### config.mk
export PLATFORM = ihp-sg13g2
export DESIGN_NAME = async_fifo_read_ctrl_flat
export DESIGN_NICKNAME = d
export VERILOG_FILES = /design/src/rtl/async_fifo_read_ctrl_if.sv /design/src/rtl/async_fifo_read_ctrl.sv /design/src/flat_wrapper.sv
export SDC_FILE = /design/constraint.sdc
export NUM_CORES = 1
export LEC_CHECK = 0
export ABC_AREA = 1
export BUFFER_PORTS_ARGS = -buffer_cell sg13g2_buf_2
export CAP_MARGIN = 5
export CORE_AREA = 24 24 95 98
export CTS_CLUSTER_SIZE = 4
export DETAILED_ROUTE_END_ITERATION = 10
export DIE_AREA = 0 0 119 122
export HOLD_SLACK_MARGIN = 0.02
export PLACE_DENSITY = 0.77
export SETUP_SLACK_MARGIN = 0.5
export SYNTH_ARGS = -nofsm -noshare
export SYNTH_HDL_FRONTEND = slang
export SYNTH_SLANG_ARGS = --single-unit
### constraint.sdc
create_clock -name rclk -period 1 [get_ports rclk]
set_input_delay 0.1 -clock rclk [delete_from_list [all_inputs] [get_ports rclk]]
set_output_delay 0.1 -clock rclk [all_outputs]
set_load 0.02 [all_outputs]
### src/rtl/async_fifo_read_ctrl_if.sv
// Read-side bundle of an async FIFO: write-pointer input, memory read port and consumer handshake.
// almost_empty exists only when FIFO_RD_ALMOST_EMPTY_EN is defined.
interface async_fifo_read_ctrl_if #(
  parameter int DATA_WIDTH = 8,
  parameter int ADDR_WIDTH = 5
);
  logic [ADDR_WIDTH:0]   wptr_gray;
  logic [ADDR_WIDTH:0]   rptr_gray;
  logic [ADDR_WIDTH-1:0] raddr;
  logic                  ren;
  logic [DATA_WIDTH-1:0] mem_rdata;
  logic [DATA_WIDTH-1:0] rdata;
  logic                  rvalid;
  logic                  rready;
  logic                  empty;
`ifdef FIFO_RD_ALMOST_EMPTY_EN
  logic                  almost_empty;
`endif

  modport master (
    input  wptr_gray, mem_rdata, rready,
`ifdef FIFO_RD_ALMOST_EMPTY_EN
    output almost_empty,
`endif
    output rptr_gray, raddr, ren, rdata, rvalid, empty
  );

  modport slave (
    output wptr_gray, mem_rdata, rready,
`ifdef FIFO_RD_ALMOST_EMPTY_EN
    input  almost_empty,
`endif
    input  rptr_gray, raddr, ren, rdata, rvalid, empty
  );
endinterface

### src/rtl/async_fifo_read_ctrl.sv
// Read-domain controller of an async FIFO: synchronizes the Gray write pointer, owns the read pointer and flags.
// Optional almost_empty flag is built when FIFO_RD_ALMOST_EMPTY_EN is defined.
module async_fifo_read_ctrl #(
  parameter int DATA_WIDTH = 8,
  parameter int ADDR_WIDTH = 5,
  parameter int AE_THRESH  = 4
) (
  input  logic                   rclk,
  input  logic                   rrst,
  async_fifo_read_ctrl_if.master bus
);
  localparam int PW = ADDR_WIDTH + 1;

  logic [PW-1:0]         wq1_q, wq1_d;
  logic [PW-1:0]         wq2_q, wq2_d;
  logic [PW-1:0]         rbin_q, rbin_d;
  logic [PW-1:0]         rgray_q, rgray_d;
  logic                  empty_q, empty_d;
  logic                  rvalid_q, rvalid_d;
  logic                  ren;
  logic [DATA_WIDTH-1:0] rdata;

  function automatic logic [PW-1:0] bin2gray(input logic [PW-1:0] b);
    return b ^ (b >> 1);
  endfunction

  function automatic logic [PW-1:0] gray2bin(input logic [PW-1:0] g);
    logic [PW-1:0] b;
    b[PW-1] = g[PW-1];
    for (int i = PW - 2; i >= 0; i--) begin
      b[i] = b[i+1] ^ g[i];
    end
    return b;
  endfunction

  if (AE_THRESH < 0 || AE_THRESH > (2 ** ADDR_WIDTH)) begin : g_bad_ae_thresh
    $error("AE_THRESH must lie within 0..2**ADDR_WIDTH");
  end

  always_comb begin
    wq1_d    = bus.wptr_gray;
    wq2_d    = wq1_q;
    // Reads stall while a presented word waits for the consumer, so mem_rdata holds steady.
    ren      = !empty_q && (!rvalid_q || bus.rready);
    rbin_d   = rbin_q + {{ADDR_WIDTH{1'b0}}, ren};
    rgray_d  = bin2gray(rbin_d);
    // Compare against the next pointer so empty rises on the edge that takes the last word.
    empty_d  = (rgray_d == wq2_q);
    rvalid_d = rvalid_q;
    if (ren) begin
      rvalid_d = 1'b1;
    end else if (bus.rready) begin
      rvalid_d = 1'b0;
    end
  end

  always_ff @(posedge rclk or posedge rrst) begin
    if (rrst) begin
      wq1_q    <= '0;
      wq2_q    <= '0;
      rbin_q   <= '0;
      rgray_q  <= '0;
      empty_q  <= 1'b1;
      rvalid_q <= 1'b0;
    end else begin
      wq1_q    <= wq1_d;
      wq2_q    <= wq2_d;
      rbin_q   <= rbin_d;
      rgray_q  <= rgray_d;
      empty_q  <= empty_d;
      rvalid_q <= rvalid_d;
    end
  end

`ifdef FIFO_RD_ALMOST_EMPTY_EN
  logic [PW-1:0] wbin_s;
  logic [PW-1:0] fill;
  logic          ae_q, ae_d;

  // Fill level seen after this edge's read; modulo wrap keeps it correct across pointer rollover.
  always_comb begin
    wbin_s = gray2bin(wq2_q);
    fill   = wbin_s - rbin_d;
    ae_d   = (32'(fill) <= 32'(AE_THRESH));
  end

  always_ff @(posedge rclk or posedge rrst) begin
    if (rrst) begin
      ae_q <= 1'b1;
    end else begin
      ae_q <= ae_d;
    end
  end

  assign bus.almost_empty = ae_q;
`endif

  assign rdata         = bus.mem_rdata;
  assign bus.rdata     = rdata;
  assign bus.rptr_gray = rgray_q;
  assign bus.raddr     = rbin_q[ADDR_WIDTH-1:0];
  assign bus.ren       = ren;
  assign bus.rvalid    = rvalid_q;
  assign bus.empty     = empty_q;
endmodule

### src/flat_wrapper.sv
// flat-port wrapper written by rule: the top's interface ports become plain ports
module async_fifo_read_ctrl_flat 
#(
  parameter int DATA_WIDTH = 8,
  parameter int ADDR_WIDTH = 5,
  parameter int AE_THRESH  = 4
)
  (rclk, rrst, bus_wptr_gray, bus_mem_rdata, bus_rready, bus_rptr_gray, bus_raddr, bus_ren, bus_rdata, bus_rvalid, bus_empty);
  async_fifo_read_ctrl_if #(.DATA_WIDTH(DATA_WIDTH), .ADDR_WIDTH(ADDR_WIDTH)) bus_i ();
  input  logic rclk;
  input  logic rrst;
  input wire logic [$bits(bus_i.wptr_gray)-1:0] bus_wptr_gray;
  input wire logic [$bits(bus_i.mem_rdata)-1:0] bus_mem_rdata;
  input wire logic [$bits(bus_i.rready)-1:0] bus_rready;
  output wire logic [$bits(bus_i.rptr_gray)-1:0] bus_rptr_gray;
  output wire logic [$bits(bus_i.raddr)-1:0] bus_raddr;
  output wire logic [$bits(bus_i.ren)-1:0] bus_ren;
  output wire logic [$bits(bus_i.rdata)-1:0] bus_rdata;
  output wire logic [$bits(bus_i.rvalid)-1:0] bus_rvalid;
  output wire logic [$bits(bus_i.empty)-1:0] bus_empty;
  assign bus_i.wptr_gray = bus_wptr_gray;
  assign bus_i.mem_rdata = bus_mem_rdata;
  assign bus_i.rready = bus_rready;
  assign bus_rptr_gray = bus_i.rptr_gray;
  assign bus_raddr = bus_i.raddr;
  assign bus_ren = bus_i.ren;
  assign bus_rdata = bus_i.rdata;
  assign bus_rvalid = bus_i.rvalid;
  assign bus_empty = bus_i.empty;
  async_fifo_read_ctrl #(.DATA_WIDTH(DATA_WIDTH), .ADDR_WIDTH(ADDR_WIDTH), .AE_THRESH(AE_THRESH)) u_core (.rclk(rclk), .rrst(rrst), .bus(bus_i));
endmodule
==> run summary, run 1 <==
The setup violation total in the final timing report came out at 3. The worst setup path is captured at a flop. The per-instance average area after synthesis came out at about 18 um2. The clock skew after layout is 0.00398 ns. The synthesis-stage register bit count is 25. Routed signal wires occupy layers up through Metal4.

The worst max-slew margin expressed relative to the limit came out at about nine tenths. At the pin with the least slew margin, the transition time is 0.219 ns. Synthesis produced a netlist whose cell count is 108. The synthesized cell area came out at between 0.0015 and 0.002 mm2. The library cells used most frequently in the layout, excluding fill and tap cells, are 33 x buf_1, 18 x buf_2, 17 x nand2_2. The highest attainable clock frequency came out at a little over 900 MHz. The die boundary height is ~120 um.

Including well taps, the total number of placed cells is 143. The worst IR drop on VDD came out at 7360 uV. The clock root buffer is buf_4. The final antenna diode count came out at 0.

The routed length on Metal2 came out at 2.27 mm. The final-layout worst hold slack is approximately 0.16 ns. The number of distinct library cells after synthesis is 15. The checks that failed: setup timing. The width of the die is 119 um. The number of design rule violations left after detail routing came out at 0. In this run the power density over the cells is roughly 1300 mW/mm2. The wire length of the first global-routing pass is about 6 mm. The floorplan step defined a die boundary enclosing 0.0145 mm2. Leaving out fill and tap cells, the most frequent cell in the layout is buf_1. The boundary pin count is 39.

The data required time of the critical path came out at 1.08 ns. For this run, the post-layout net count is between 150 and 200. The clock passes through at most 2 buffers.

For this design, the sink count on the clock tree is 25. The share of the clock period used by the worst path after layout is 109%. For this run, the register share of the synthesized area comes to roughly 65%. The critical path in this run is classified as flop to flop. At the end of routability-driven placement, the weighted congestion stood at 0.502. The nature of the critical path startpoint is a flop.

The first-iteration detailed-routing DRC count came out at 65. The critical-path maximum fanout is 3. In the global route stage, overall resource usage came out at about 4.0%. The post-placement worst setup slack is -0.0842 ns. The worst-skew pair later-pin latency came out at between 0.15 and 0.2 ns. The flow ran to the end, but the final reports show violations.

Data on the critical path arrives at its endpoint at around 1.2 ns. The via count of the first global-routing pass came out at roughly 900. The TritonCTS clock tree is built.

The initial antenna violation count was 0. The count of final max-slew check failures is 0. The net count of the mapped netlist is 125. The min-delay analysis places its worst path in the category input port to async pin. In the detailed route, the total length drawn on Metal3 is 1.41 mm.

The average routed wire per standard cell is between 20 and 25 um. The synthesis warning total is 1. The final-report hold violation count came to 0.

The fraction of final layout cells sized beyond drive strength 1 came out at about 41%. After layout, the worst setup slack is -0.0880 ns. The number of max-fanout violations in the final report came to 0. Entering global routing, the biggest net connects 9 pins. The leakage component of the power is ~140 nW.

The count of buffers inserted at the top-level ports is 22. After detailed routing, the total wire length is 3.85 mm. The initial utilization of the core area, before any placement, comes to around two fifths. The Metal4 wirelength from detailed routing is approximately 170 um.

The number of placement rows came out at 18. Global routing finished with a remaining overflow of 0. The number of levels the H-tree was split into is 2. The clock transition at the register clock pins on the worst setup and hold paths after CTS is 0.04 ns. The minimum clock period after layout is 1.09 ns. The HPWL after detailed placement is around 2.5 mm.

The area inside the core boundary came out at 0.00480 mm2. The length of the first detailed-routing pass in iterations came out at 4. The tool flagged a number of max-cap violations equal to 0. The count of vias placed by the detailed router is roughly 900. The via count normalized by instance count came out at a little under 5. The tap cell instance count came out at 0.

In this run the remaining antenna-violating nets after routing total 0. The synthesis-to-finish area growth is 54.9%. The number of standard cells in the layout, taps in and fillers out is roughly 180.

The CTS buffer count came out at 5. Setup repair after global routing could not meet its margin everywhere.
synthesized netlist by cell type, drive strengths merged:
library cell | instances | share of area (%)
nand2 | 30 | 12
dfrbpq | 25 | 65
nand3 | 15 | 7.2
inv | 13 | 4.0
buf | 8 | 3.1
nor2 | 4 | 1.5
and2 | 3 | 1.4
nand2b | 2 | 0.96
nand4 | 2 | 1.1
nor2b | 2 | 0.96
xnor2 | 2 | 1.5
a21oi | 1 | 0.48
nor3 | 1 | 0.86
per-stage QoR:
step / total power, mW / setup TNS, ns / util (%) / cell area, um2
CTS: 3.70 / -0.0478 / 58.7 / 2820
finish: 3.89 / -0.188 / 61.2 / 2940
floorplan: 2.33 / -0.0421 / - / 1910
detailed placement: 2.72 / -0.104 / 46.1 / 2210
global placement: 2.69 / -0.0536 / 46.1 / 2210
global route: 4.11 / -0.599 / 61.2 / 2940
power breakdown:
group | internal, mW | switching [mW]
sequential | 1.67 | 0.136
clock | 0.193 | 0.204
combinational | 0.954 | 0.728
timing repair:
| item | CTS | global route |
|---|---|---|
| endpoints found under the setup margin | 27 | 33 |
| endpoints found under the hold margin | 6 | 0 |
| resized for setup | 31 | 17 |
| hold buffers | 6 | 0 |
| pin swaps | 12 | 9 |
| setup buffers | 19 | 5 |
layout make-up:
class / instances / area (um2)
flip-flops and latches: 25 / 1240
clock buffers: 5 / 72.6
multi-input cells: 62 / 601
inverters: 13 / 85.3
repair buffers: 73 / 922
clock inverters: 3 / 16.3
fillers: 240 / 1860
critical path, stage by stage, from the launching register on:
cell and delay (ns):
dfrbpq_2 0.21, buf_8 0.08, inv_4 0.02, a21oi_2 0.06, nand4_1 0.18, buf_2 0.13
nand3_1 0.04, nand3_1 0.11, nand2_1 0.08, nor2_2 0.05, nand3_1 0.03
logic make-up (layout without fill, tap and decap cells):
family	count (synthesis)	after routing	synth area share, %
flip-flops	25	25	64.6
AND/OR/NAND/NOR	59	59	26.3
XOR/XNOR	2	2	1.53
AO/OA/AOI/OAI	1	1	0.478
buffers and inverters	21	94	7.08
path summary, 6_finish.rpt:
check                                 startpoint          endpoint  slack, ns  depth (start not counted)
worst max-delay path            u_core.bus.empty  u_core.bus.empty      -0.09                         10
worst min-delay path                        rrst   u_core.wq1_q[3]       0.16                          2
max in group asynchronous                   rrst   u_core.wq2_q[1]       0.56                          3
min in group rclk                u_core.wq1_q[0]   u_core.wq2_q[0]       0.20                          0
worst min register to register   u_core.wq1_q[0]   u_core.wq2_q[0]       0.20                          0
worst max register to register  u_core.bus.empty  u_core.bus.empty      -0.09                         10
metal layers:
layer,track usage [%],vias to the layer above
Metal3,5.40,33
Metal4,0.0670,0
Metal1,-,494
Metal2,11.4,372
Metal5,0,-
flip-flops by register name, indices dropped and copies added (netlist names):
signal	count
u_core.wq1_q	6
u_core.bus.rvalid	1
u_core.bus.empty	1
u_core.rbin_q	6
u_core.bus.rptr_gray	5
u_core.wq2_q	6
No activity file was read; power rests on OpenSTA's default activity.
==> run 2: changes to the inputs <==
Settings changed: CELL_PAD_IN_SITES_DETAIL_PLACEMENT set to 0, CELL_PAD_IN_SITES_GLOBAL_PLACEMENT set to 1, CORE_AREA 24 24 95 98 to 24 24 99 102, DIE_AREA 0 0 119 122 to 0 0 123 126, GPL_ROUTABILITY_DRIVEN set to 0, GPL_TIMING_DRIVEN set to 0, PLACE_DENSITY 0.77 to 0.85.
==> run 2 against run 1 <==
Compared with the run above:
- the run still ends with setup timing unresolved
- highest routed layer unchanged
- critical endpoint unchanged
- via count increased by 3.8%
- register-to-register slack is essentially flat
- die area is 6.8% higher
- critical path depth is the same
- global-route usage is 0.54 points lower
==> run summary, run 2 (synthesized netlist as in run 1, its figures left out) <==
The switching power of the nets came out at approximately 0.99 mW. The nature of the critical path startpoint is a flop. The stage delay of the slowest cell on the critical path is between 0.15 and 0.2 ns.

TritonCTS built the clock tree. The sum of routed wire length over all layers is 3.94 mm. For the pin with the worst max-slew slack, the measured transition is 0.160 ns. The first global-routing pass estimated 5.70 mm of wire. The worst endpoint data arrival time is 1.16 ns. Of the total power, the share spent switching nets is between 20% and 30%. The setup violation total in the final timing report is 2. The clock skew after layout came out at between 0.0015 and 0.002 ns. The number of clock buffers added by TritonCTS is 5. After detailed placement, the total cell area comes to 0.00222 mm2. The area inside the core boundary came out at 0.00538 mm2. The count of final max-slew check failures came out at 0. The slowest stage of the critical path is the dfrbpq_2 cell. The worst hold path terminates at u_core.wq2_q[4]. The via count of the first global-routing pass is slightly below 900. The tap cell instance count came out at 0. The length of the first detailed-routing pass in iterations is 4. The first-iteration detailed-routing DRC count came out at 37. The largest registers in the layout are u_core.rbin_q x6, u_core.wq1_q x6, u_core.wq2_q x6. 0 antenna diodes ended up in the layout. The clock root buffer is buf_4. With fillers left out, the area of the finished cells amounts to between 0.002 and 0.003 mm2. The highest attainable clock frequency is approximately 920 MHz. From synthesis to final layout, the design area changed by 54.2%. In this run the most critical hold path is launched from u_core.wq1_q[4]. The number of design rule violations left after detail routing is 0. In this run, placement finished with an instance count of around 140.

The minimum clock period after layout came out at between 1 and 1.5 ns. The share of total power in the clock network is between 10% and 20%. The clock passes through at most 2 buffers. The worst register-to-register path begins at u_core.bus.rvalid. The boundary pin count is 39. The worst-skew pair later-pin latency is about 0.19 ns. The register area is roughly 0.0012 mm2. The critical path is of the flop to flop type. The fraction of final layout cells sized beyond drive strength 1 is roughly 39%. The depth of the worst register-to-register path is 10. The critical-path maximum fanout came out at 5. The endpoint identified for the worst register-to-register timing path is u_core.bus.empty.

The final-report hold violation count is 0. After the last flow step, the layout net total stands at ~200. The via count normalized by instance count came out at ~4.9. The number of levels the H-tree was split into is 2. The library cell used most frequently in the layout, excluding fill and tap cells, is buf_1.

The area of the die is around 0.015 mm2. The floorplan step set the die height to between 100 and 150 um. The number of clock sinks came out at 25.

The leakage component of the power came out at 178 nW. Setup repair after global routing could not meet its margin everywhere. The critical path goes through nand2_2, nand4_1, buf_4, nor2_1, nand2_2, nand2_1, nand2_1, nand3_1, nand2_1, nand3_1. The number of cells on the worst hold path came out at 0. The number of placement rows is 19. The number of antenna-violating nets in the routed design came out at 0.

Dividing the detail-routed wire length by the instance count gives 20.7 um. Headroom to the max-slew limit came out at between 90% and 100%. The worst hold path belongs to the class flop to flop. The initial antenna violation count is 0.

Per report_power, the combinational group accounts for roughly 40% of the total. The data required time of the critical path is 1.08 ns. The pin count of the biggest net entering global routing came out at 9. The number of max-fanout violations in the final report is 0. The filler cell count in the final layout came out at 300. Input and output buffers added on the ports amount to 30. The worst IR drop on VDD is 6520 uV. The flow ran to the end, but the final reports show violations.

The reg-to-reg setup timing slack came out at -0.08 ns. For this run, the number of standard cells in the final layout without fillers is 190. The combined area of the multi-input logic cells is approximately 580 um2. The checks that failed: setup timing. The count of vias placed by the detailed router is approximately 930. STA classifies the critical path endpoint as a flop.

The cell that appears most often on the critical path is nand2_1. Internal power comes to roughly 2.7 mW. Clock-pin slew was measured on the worst setup and hold paths at approximately 0.05 ns.

The global-route usage over all layers came out at ~3.5%. The HPWL after detailed placement is about 2.8 mm. Leaving out fill and tap cells, the most frequent cells in the layout are 36 x buf_1, 25 x buf_2, 17 x nand2_1. The sum of overflow across all layers after global routing came out at 0. The slack of the critical path came out at -0.0840 ns. Max-cap violations in this run came to 0. The power per unit of standard cell area is roughly 1200 mW/mm2. The effective utilization at floorplan came out at 35.3%.

The width of the die is ~120 um. In the finished design, the share of the clock period the worst path needs comes to 108%. Sequential cells account for about half of the total power.
==> run 2: per-stage QoR <==
step           power, mW  worst slack, ns  hold slack, ns  util [%]  setup TNS (ns)
2_1_floorplan       2.33          -0.0421           0.132         -         -0.0421
3_3_place_gp        2.61           -0.163           0.184      40.7          -0.222
3_5_place_dp        2.64           -0.176           0.184      41.3          -0.261
4_1_cts             3.49          -0.0521           0.197      51.7         -0.0589
5_1_grt             3.84           -0.168           0.204      54.4          -0.317
6_report            3.64          -0.0840           0.196      54.4          -0.129
==> run 2: power groups by stage <==
stage / clock network [mW] / logic [mW] / registers [mW]
2_1_floorplan: 0 / 0.451 / 1.88
3_5_place_dp: 0 / 0.864 / 1.78
4_1_cts: 0.425 / 1.25 / 1.81
6_report: 0.404 / 1.44 / 1.80
3_3_place_gp: 0 / 0.840 / 1.77
5_1_grt: 0.466 / 1.56 / 1.82
==> run 2: worst max path at each step <==
stage / from / endpoint / cells after the start
global route: u_core.bus.empty / u_core.bus.empty / 10
finish: u_core.bus.rvalid / u_core.bus.empty / 10
detailed placement: u_core.bus.empty / u_core.bus.empty / 7
floorplan: u_core.bus.rvalid / u_core.bus.empty / 8
CTS: u_core.bus.rvalid / u_core.bus.empty / 9
global placement: u_core.bus.empty / u_core.bus.empty / 7
==> run 2: layout make-up <==
type                            count  area share, %
Clock inverter                      3          0.559
Timing Repair Buffer               74           29.9
Buffer                              8           1.99
Sequential cell                    25           42.6
Inverter                           13           2.86
Multi-Input combinational cell     62           19.7
Clock buffer                        5           2.48
==> run 2: routing by layer <==
metal | wire length (um) | GRT usage (%)
Metal2 | 2100 | 8.84
Metal3 | 1640 | 5.41
Metal4 | 204 | 0
Metal5 | 0 | 0
==> run 2: timing repair <==
action,in CTS,in global routing
pin swaps,4,4
hold buffers,6,0
endpoints found under the hold margin,6,0
resized for setup,25,14
setup buffers,18,15
endpoints found under the setup margin,42,27
==> run 2: critical path: cells and delay by family (launching register included) <==
family | cells | cell delay, ns
AND/OR/NAND/NOR | 9 | 0.66
flip-flops | 1 | 0.19
buffers and inverters | 1 | 0.12
==> run 3: changes to the inputs <==
Settings changed: CORE_AREA 24 24 99 102 to 20 20 95 98, DIE_AREA 0 0 123 126 to 0 0 115 118.
==> run 3 against run 2 <==
Compared with the run above:
- the flow still finishes with violations (setup timing)
- via count shrank 1.4%
- worst setup slack lost 0.038 ns
- sequential power barely moved
- first-iteration DRC count up 49%
- non-clock buffer count is 3 higher
- final cell count rose by 1.6%
- die area decreased by 12%
- sequential cell count unchanged
- cell area grew 0.43%
- critical path type unchanged
- critical endpoint is now u_core.bus.rvalid
- largest cell class unchanged
==> run summary, run 3 (synthesized netlist as in run 1, its figures left out) <==
The cell class contributing the biggest share of worst-path delay is buffers and inverters. The master of the slowest instance on the critical path is dfrbpq_2. The stage delay of the slowest cell on the critical path is approximately 0.20 ns. The checks that failed: setup timing. Leaving out fill and tap cells, the most frequent cell in the layout is buf_1. The largest registers in the layout are u_core.rbin_q x6, u_core.wq1_q x6, u_core.wq2_q x6. The combinational power share is 38.6%. The setup path with the least slack is of type flop to flop. 0 antenna diodes ended up in the layout. The worst setup path is launched from a flop.

The HPWL after detailed placement is ~2.6 mm. Traced cell by cell, the critical path runs through nand2_2, buf_1, buf_1, buf_1, buf_1, buf_1, buf_1, buf_1, buf_1, buf_1, buf_1, buf_1, nand2_1. The number of placement rows came out at 19. The number of buffers and inverters on the critical path is 11. The cell with the most instances on the worst path is buf_1. The setup violation total in the final timing report is 3. The clock transition at the register clock pins on the worst setup and hold paths after CTS came out at 0.05 ns. The cell sitting at the root of the clock tree is a buf_4. The share of total power in the clock network came out at a little under an eighth. Before CTS, the worst setup slack after placement is -0.183 ns. Wires add up to 3.97 mm. The count of vias placed by the detailed router came out at between 900 and 1k. The die is 118 um tall. The worst register-to-register path ends at u_core.bus.rvalid. Measured along the x axis, the die boundary spans approximately 120 um. The max-capacitance violation count is 0.

Counting I/O delays and the setup requirement, the final critical path takes roughly 1.1 ns. In this run the worst hold path is classified as flop to flop. The total power after layout came out at between 3 and 4 mW. The via count of the first global-routing pass was roughly 840. The clock skew after layout came out at between 0.003 and 0.004 ns.

The net count of the finished layout came out at around 210. The count of placed standard cells including taps came out at 143. The TritonCTS clock tree is built. The count of final max-slew check failures came out at 0.

In the layout the commonest cells are 40 x buf_1, 25 x buf_2, 16 x nand2_1, 16 x dfrbpq_1, 15 x nand3_1. The initial antenna violation count is 0. The area inside the core boundary came out at 0.00534 mm2. Sequential cells account for between 50% and 60% of the total power. The length of the first detailed-routing pass in iterations is 4. The data required time of the critical path came out at ~1.1 ns. The slew at the pin with the worst max-slew slack came out at approximately 0.19 ns. The area of the die came out at around 0.014 mm2. The core utilization of the finished layout came out at between 50% and 60%. The worst IR drop on VDD is a little under 5000 uV. The pin count of the biggest net entering global routing came out at 9.

The worst-skew pair later-pin latency came out at around 0.19 ns. Internal power comes to between 2 and 3 mW. The leakage component of the power came out at ~180 nW. Static timing analysis puts the maximum clock frequency at 891 MHz. The post-route standard cell area excluding fillers came out at about 0.0029 mm2. The via count normalized by instance count came out at roughly 4.8. The critical-path maximum fanout is 4. The number of levels the H-tree was split into came out at 2. Of the total power, the share spent switching nets is 27.5%. The number of clock sinks came out at 25. The sum of overflow across all layers after global routing is 0.

The final-report hold violation count came out at 0. In this run the count of I/O pins placed on the die edge is 39. The post-route netlist has 38.3% of its cells at a drive strength greater than 1. Setup total negative slack on the finished layout was measured at -0.329 ns.

The tap cell instance count came out at 0. The share of the clock period used by the worst path after layout is 112%. The total placed instance area is around 0.0022 mm2. In this run the power spent charging and discharging nets is just under 1 mW. The final-layout worst hold slack is about 0.2 ns.

The flow ran to the end, but the final reports show violations. The maximum buffer depth of the clock tree came out at 2. In this run the remaining antenna-violating nets after routing total 0. The number of cells on the worst hold path came out at 0. The effective utilization at floorplan came out at roughly 35%. The number of max-fanout violations in the final report is 0. The global-route usage over all layers is between 3 and 4%.

Compared with the post-synthesis result, the final layout area differs by 54.8%. Clock tree synthesis inserted a total of 5 buffers. The average routed wire per standard cell came out at 20.6 um. The worst endpoint data arrival time is roughly 1.2 ns. The wire length of the first global-routing pass came out at 5.62 mm. The first-iteration detailed-routing DRC count came out at 55. Setup repair after global routing could not meet its margin everywhere.

The count of buffers inserted at the top-level ports is 30. In this run the critical register-to-register path is launched from u_core.bus.rvalid. STA classifies the critical path endpoint as a flop. The worst max-slew margin expressed relative to the limit came out at 92.4%. The slack of the critical path is -0.122 ns. Tracing the worst setup path back leads to its startpoint at u_core.bus.rvalid. The worst hold path terminates at u_core.wq2_q[3]. The reg-to-reg setup timing slack came out at -0.12 ns. In this run the most critical hold path is launched from u_core.wq1_q[3]. The number of standard cells in the layout, taps in and fillers out is roughly 190. The number of design rule violations left after detail routing is 0. The depth of the worst register-to-register path is 13.

Counting the fill cells in the layout gives 284. The power per unit of standard cell area is around 1200 mW/mm2.
[run 3: worst max path at each step]
stage | depth (start not counted) | endpoint | slack [ns]
floorplan | 8 | u_core.bus.empty | -0.04
global placement | 7 | u_core.bus.empty | -0.16
detailed placement | 7 | u_core.bus.empty | -0.18
CTS | 9 | u_core.bus.empty | -0.07
global route | 9 | u_core.bus.empty | -0.20
finish | 13 | u_core.bus.rvalid | -0.12
[run 3: final cells by class]
| cell class | instances | area (um2) | share of cell area [%] |
|---|---|---|---|
| inverter | 13 | 83.5 | 2.84 |
| clock buffer | 5 | 72.6 | 2.47 |
| buffer | 8 | 58.1 | 1.98 |
| clock inverter | 3 | 16.3 | 0.556 |
| multi-input combinational | 62 | 586 | 20.0 |
| sequential | 25 | 1240 | 42.3 |
| timing repair buffer | 77 | 878 | 29.9 |
[run 3: worst register-to-register path: stages (launching register included)]
cell and delay [ns]:
dfrbpq_2 0.20, nand2_2 0.08, buf_1 0.08, buf_1 0.06
buf_1 0.06, buf_1 0.06, buf_1 0.06, buf_1 0.06
buf_1 0.06, buf_1 0.06, buf_1 0.06, buf_1 0.07
buf_1 0.07, nand2_1 0.03
[run 3: timing repair]
item / in CTS / in global routing
pin swaps: 11 / 4
endpoints found under the setup margin: 42 / 27
resized for setup: 31 / 8
hold buffers: 6 / 0
endpoints found under the hold margin: 6 / 0
setup buffers: 28 / 8
[run 3: routing by layer]
metal   wire length, um  global-route usage (%)  vias up
Metal1                -                       -      518
Metal2             2410                    11.0      378
Metal3             1470                    5.48       24
Metal4               91                       0        0
Metal5                0                       0        -
[run 3: power groups by stage]
stage,Sequential [mW],Combinational (mW),Clock [mW]
6_report,1.81,1.39,0.407
5_1_grt,1.83,1.51,0.447
4_1_cts,1.81,1.31,0.412
3_5_place_dp,1.78,0.857,0
3_3_place_gp,1.77,0.836,0
2_1_floorplan,1.88,0.451,0
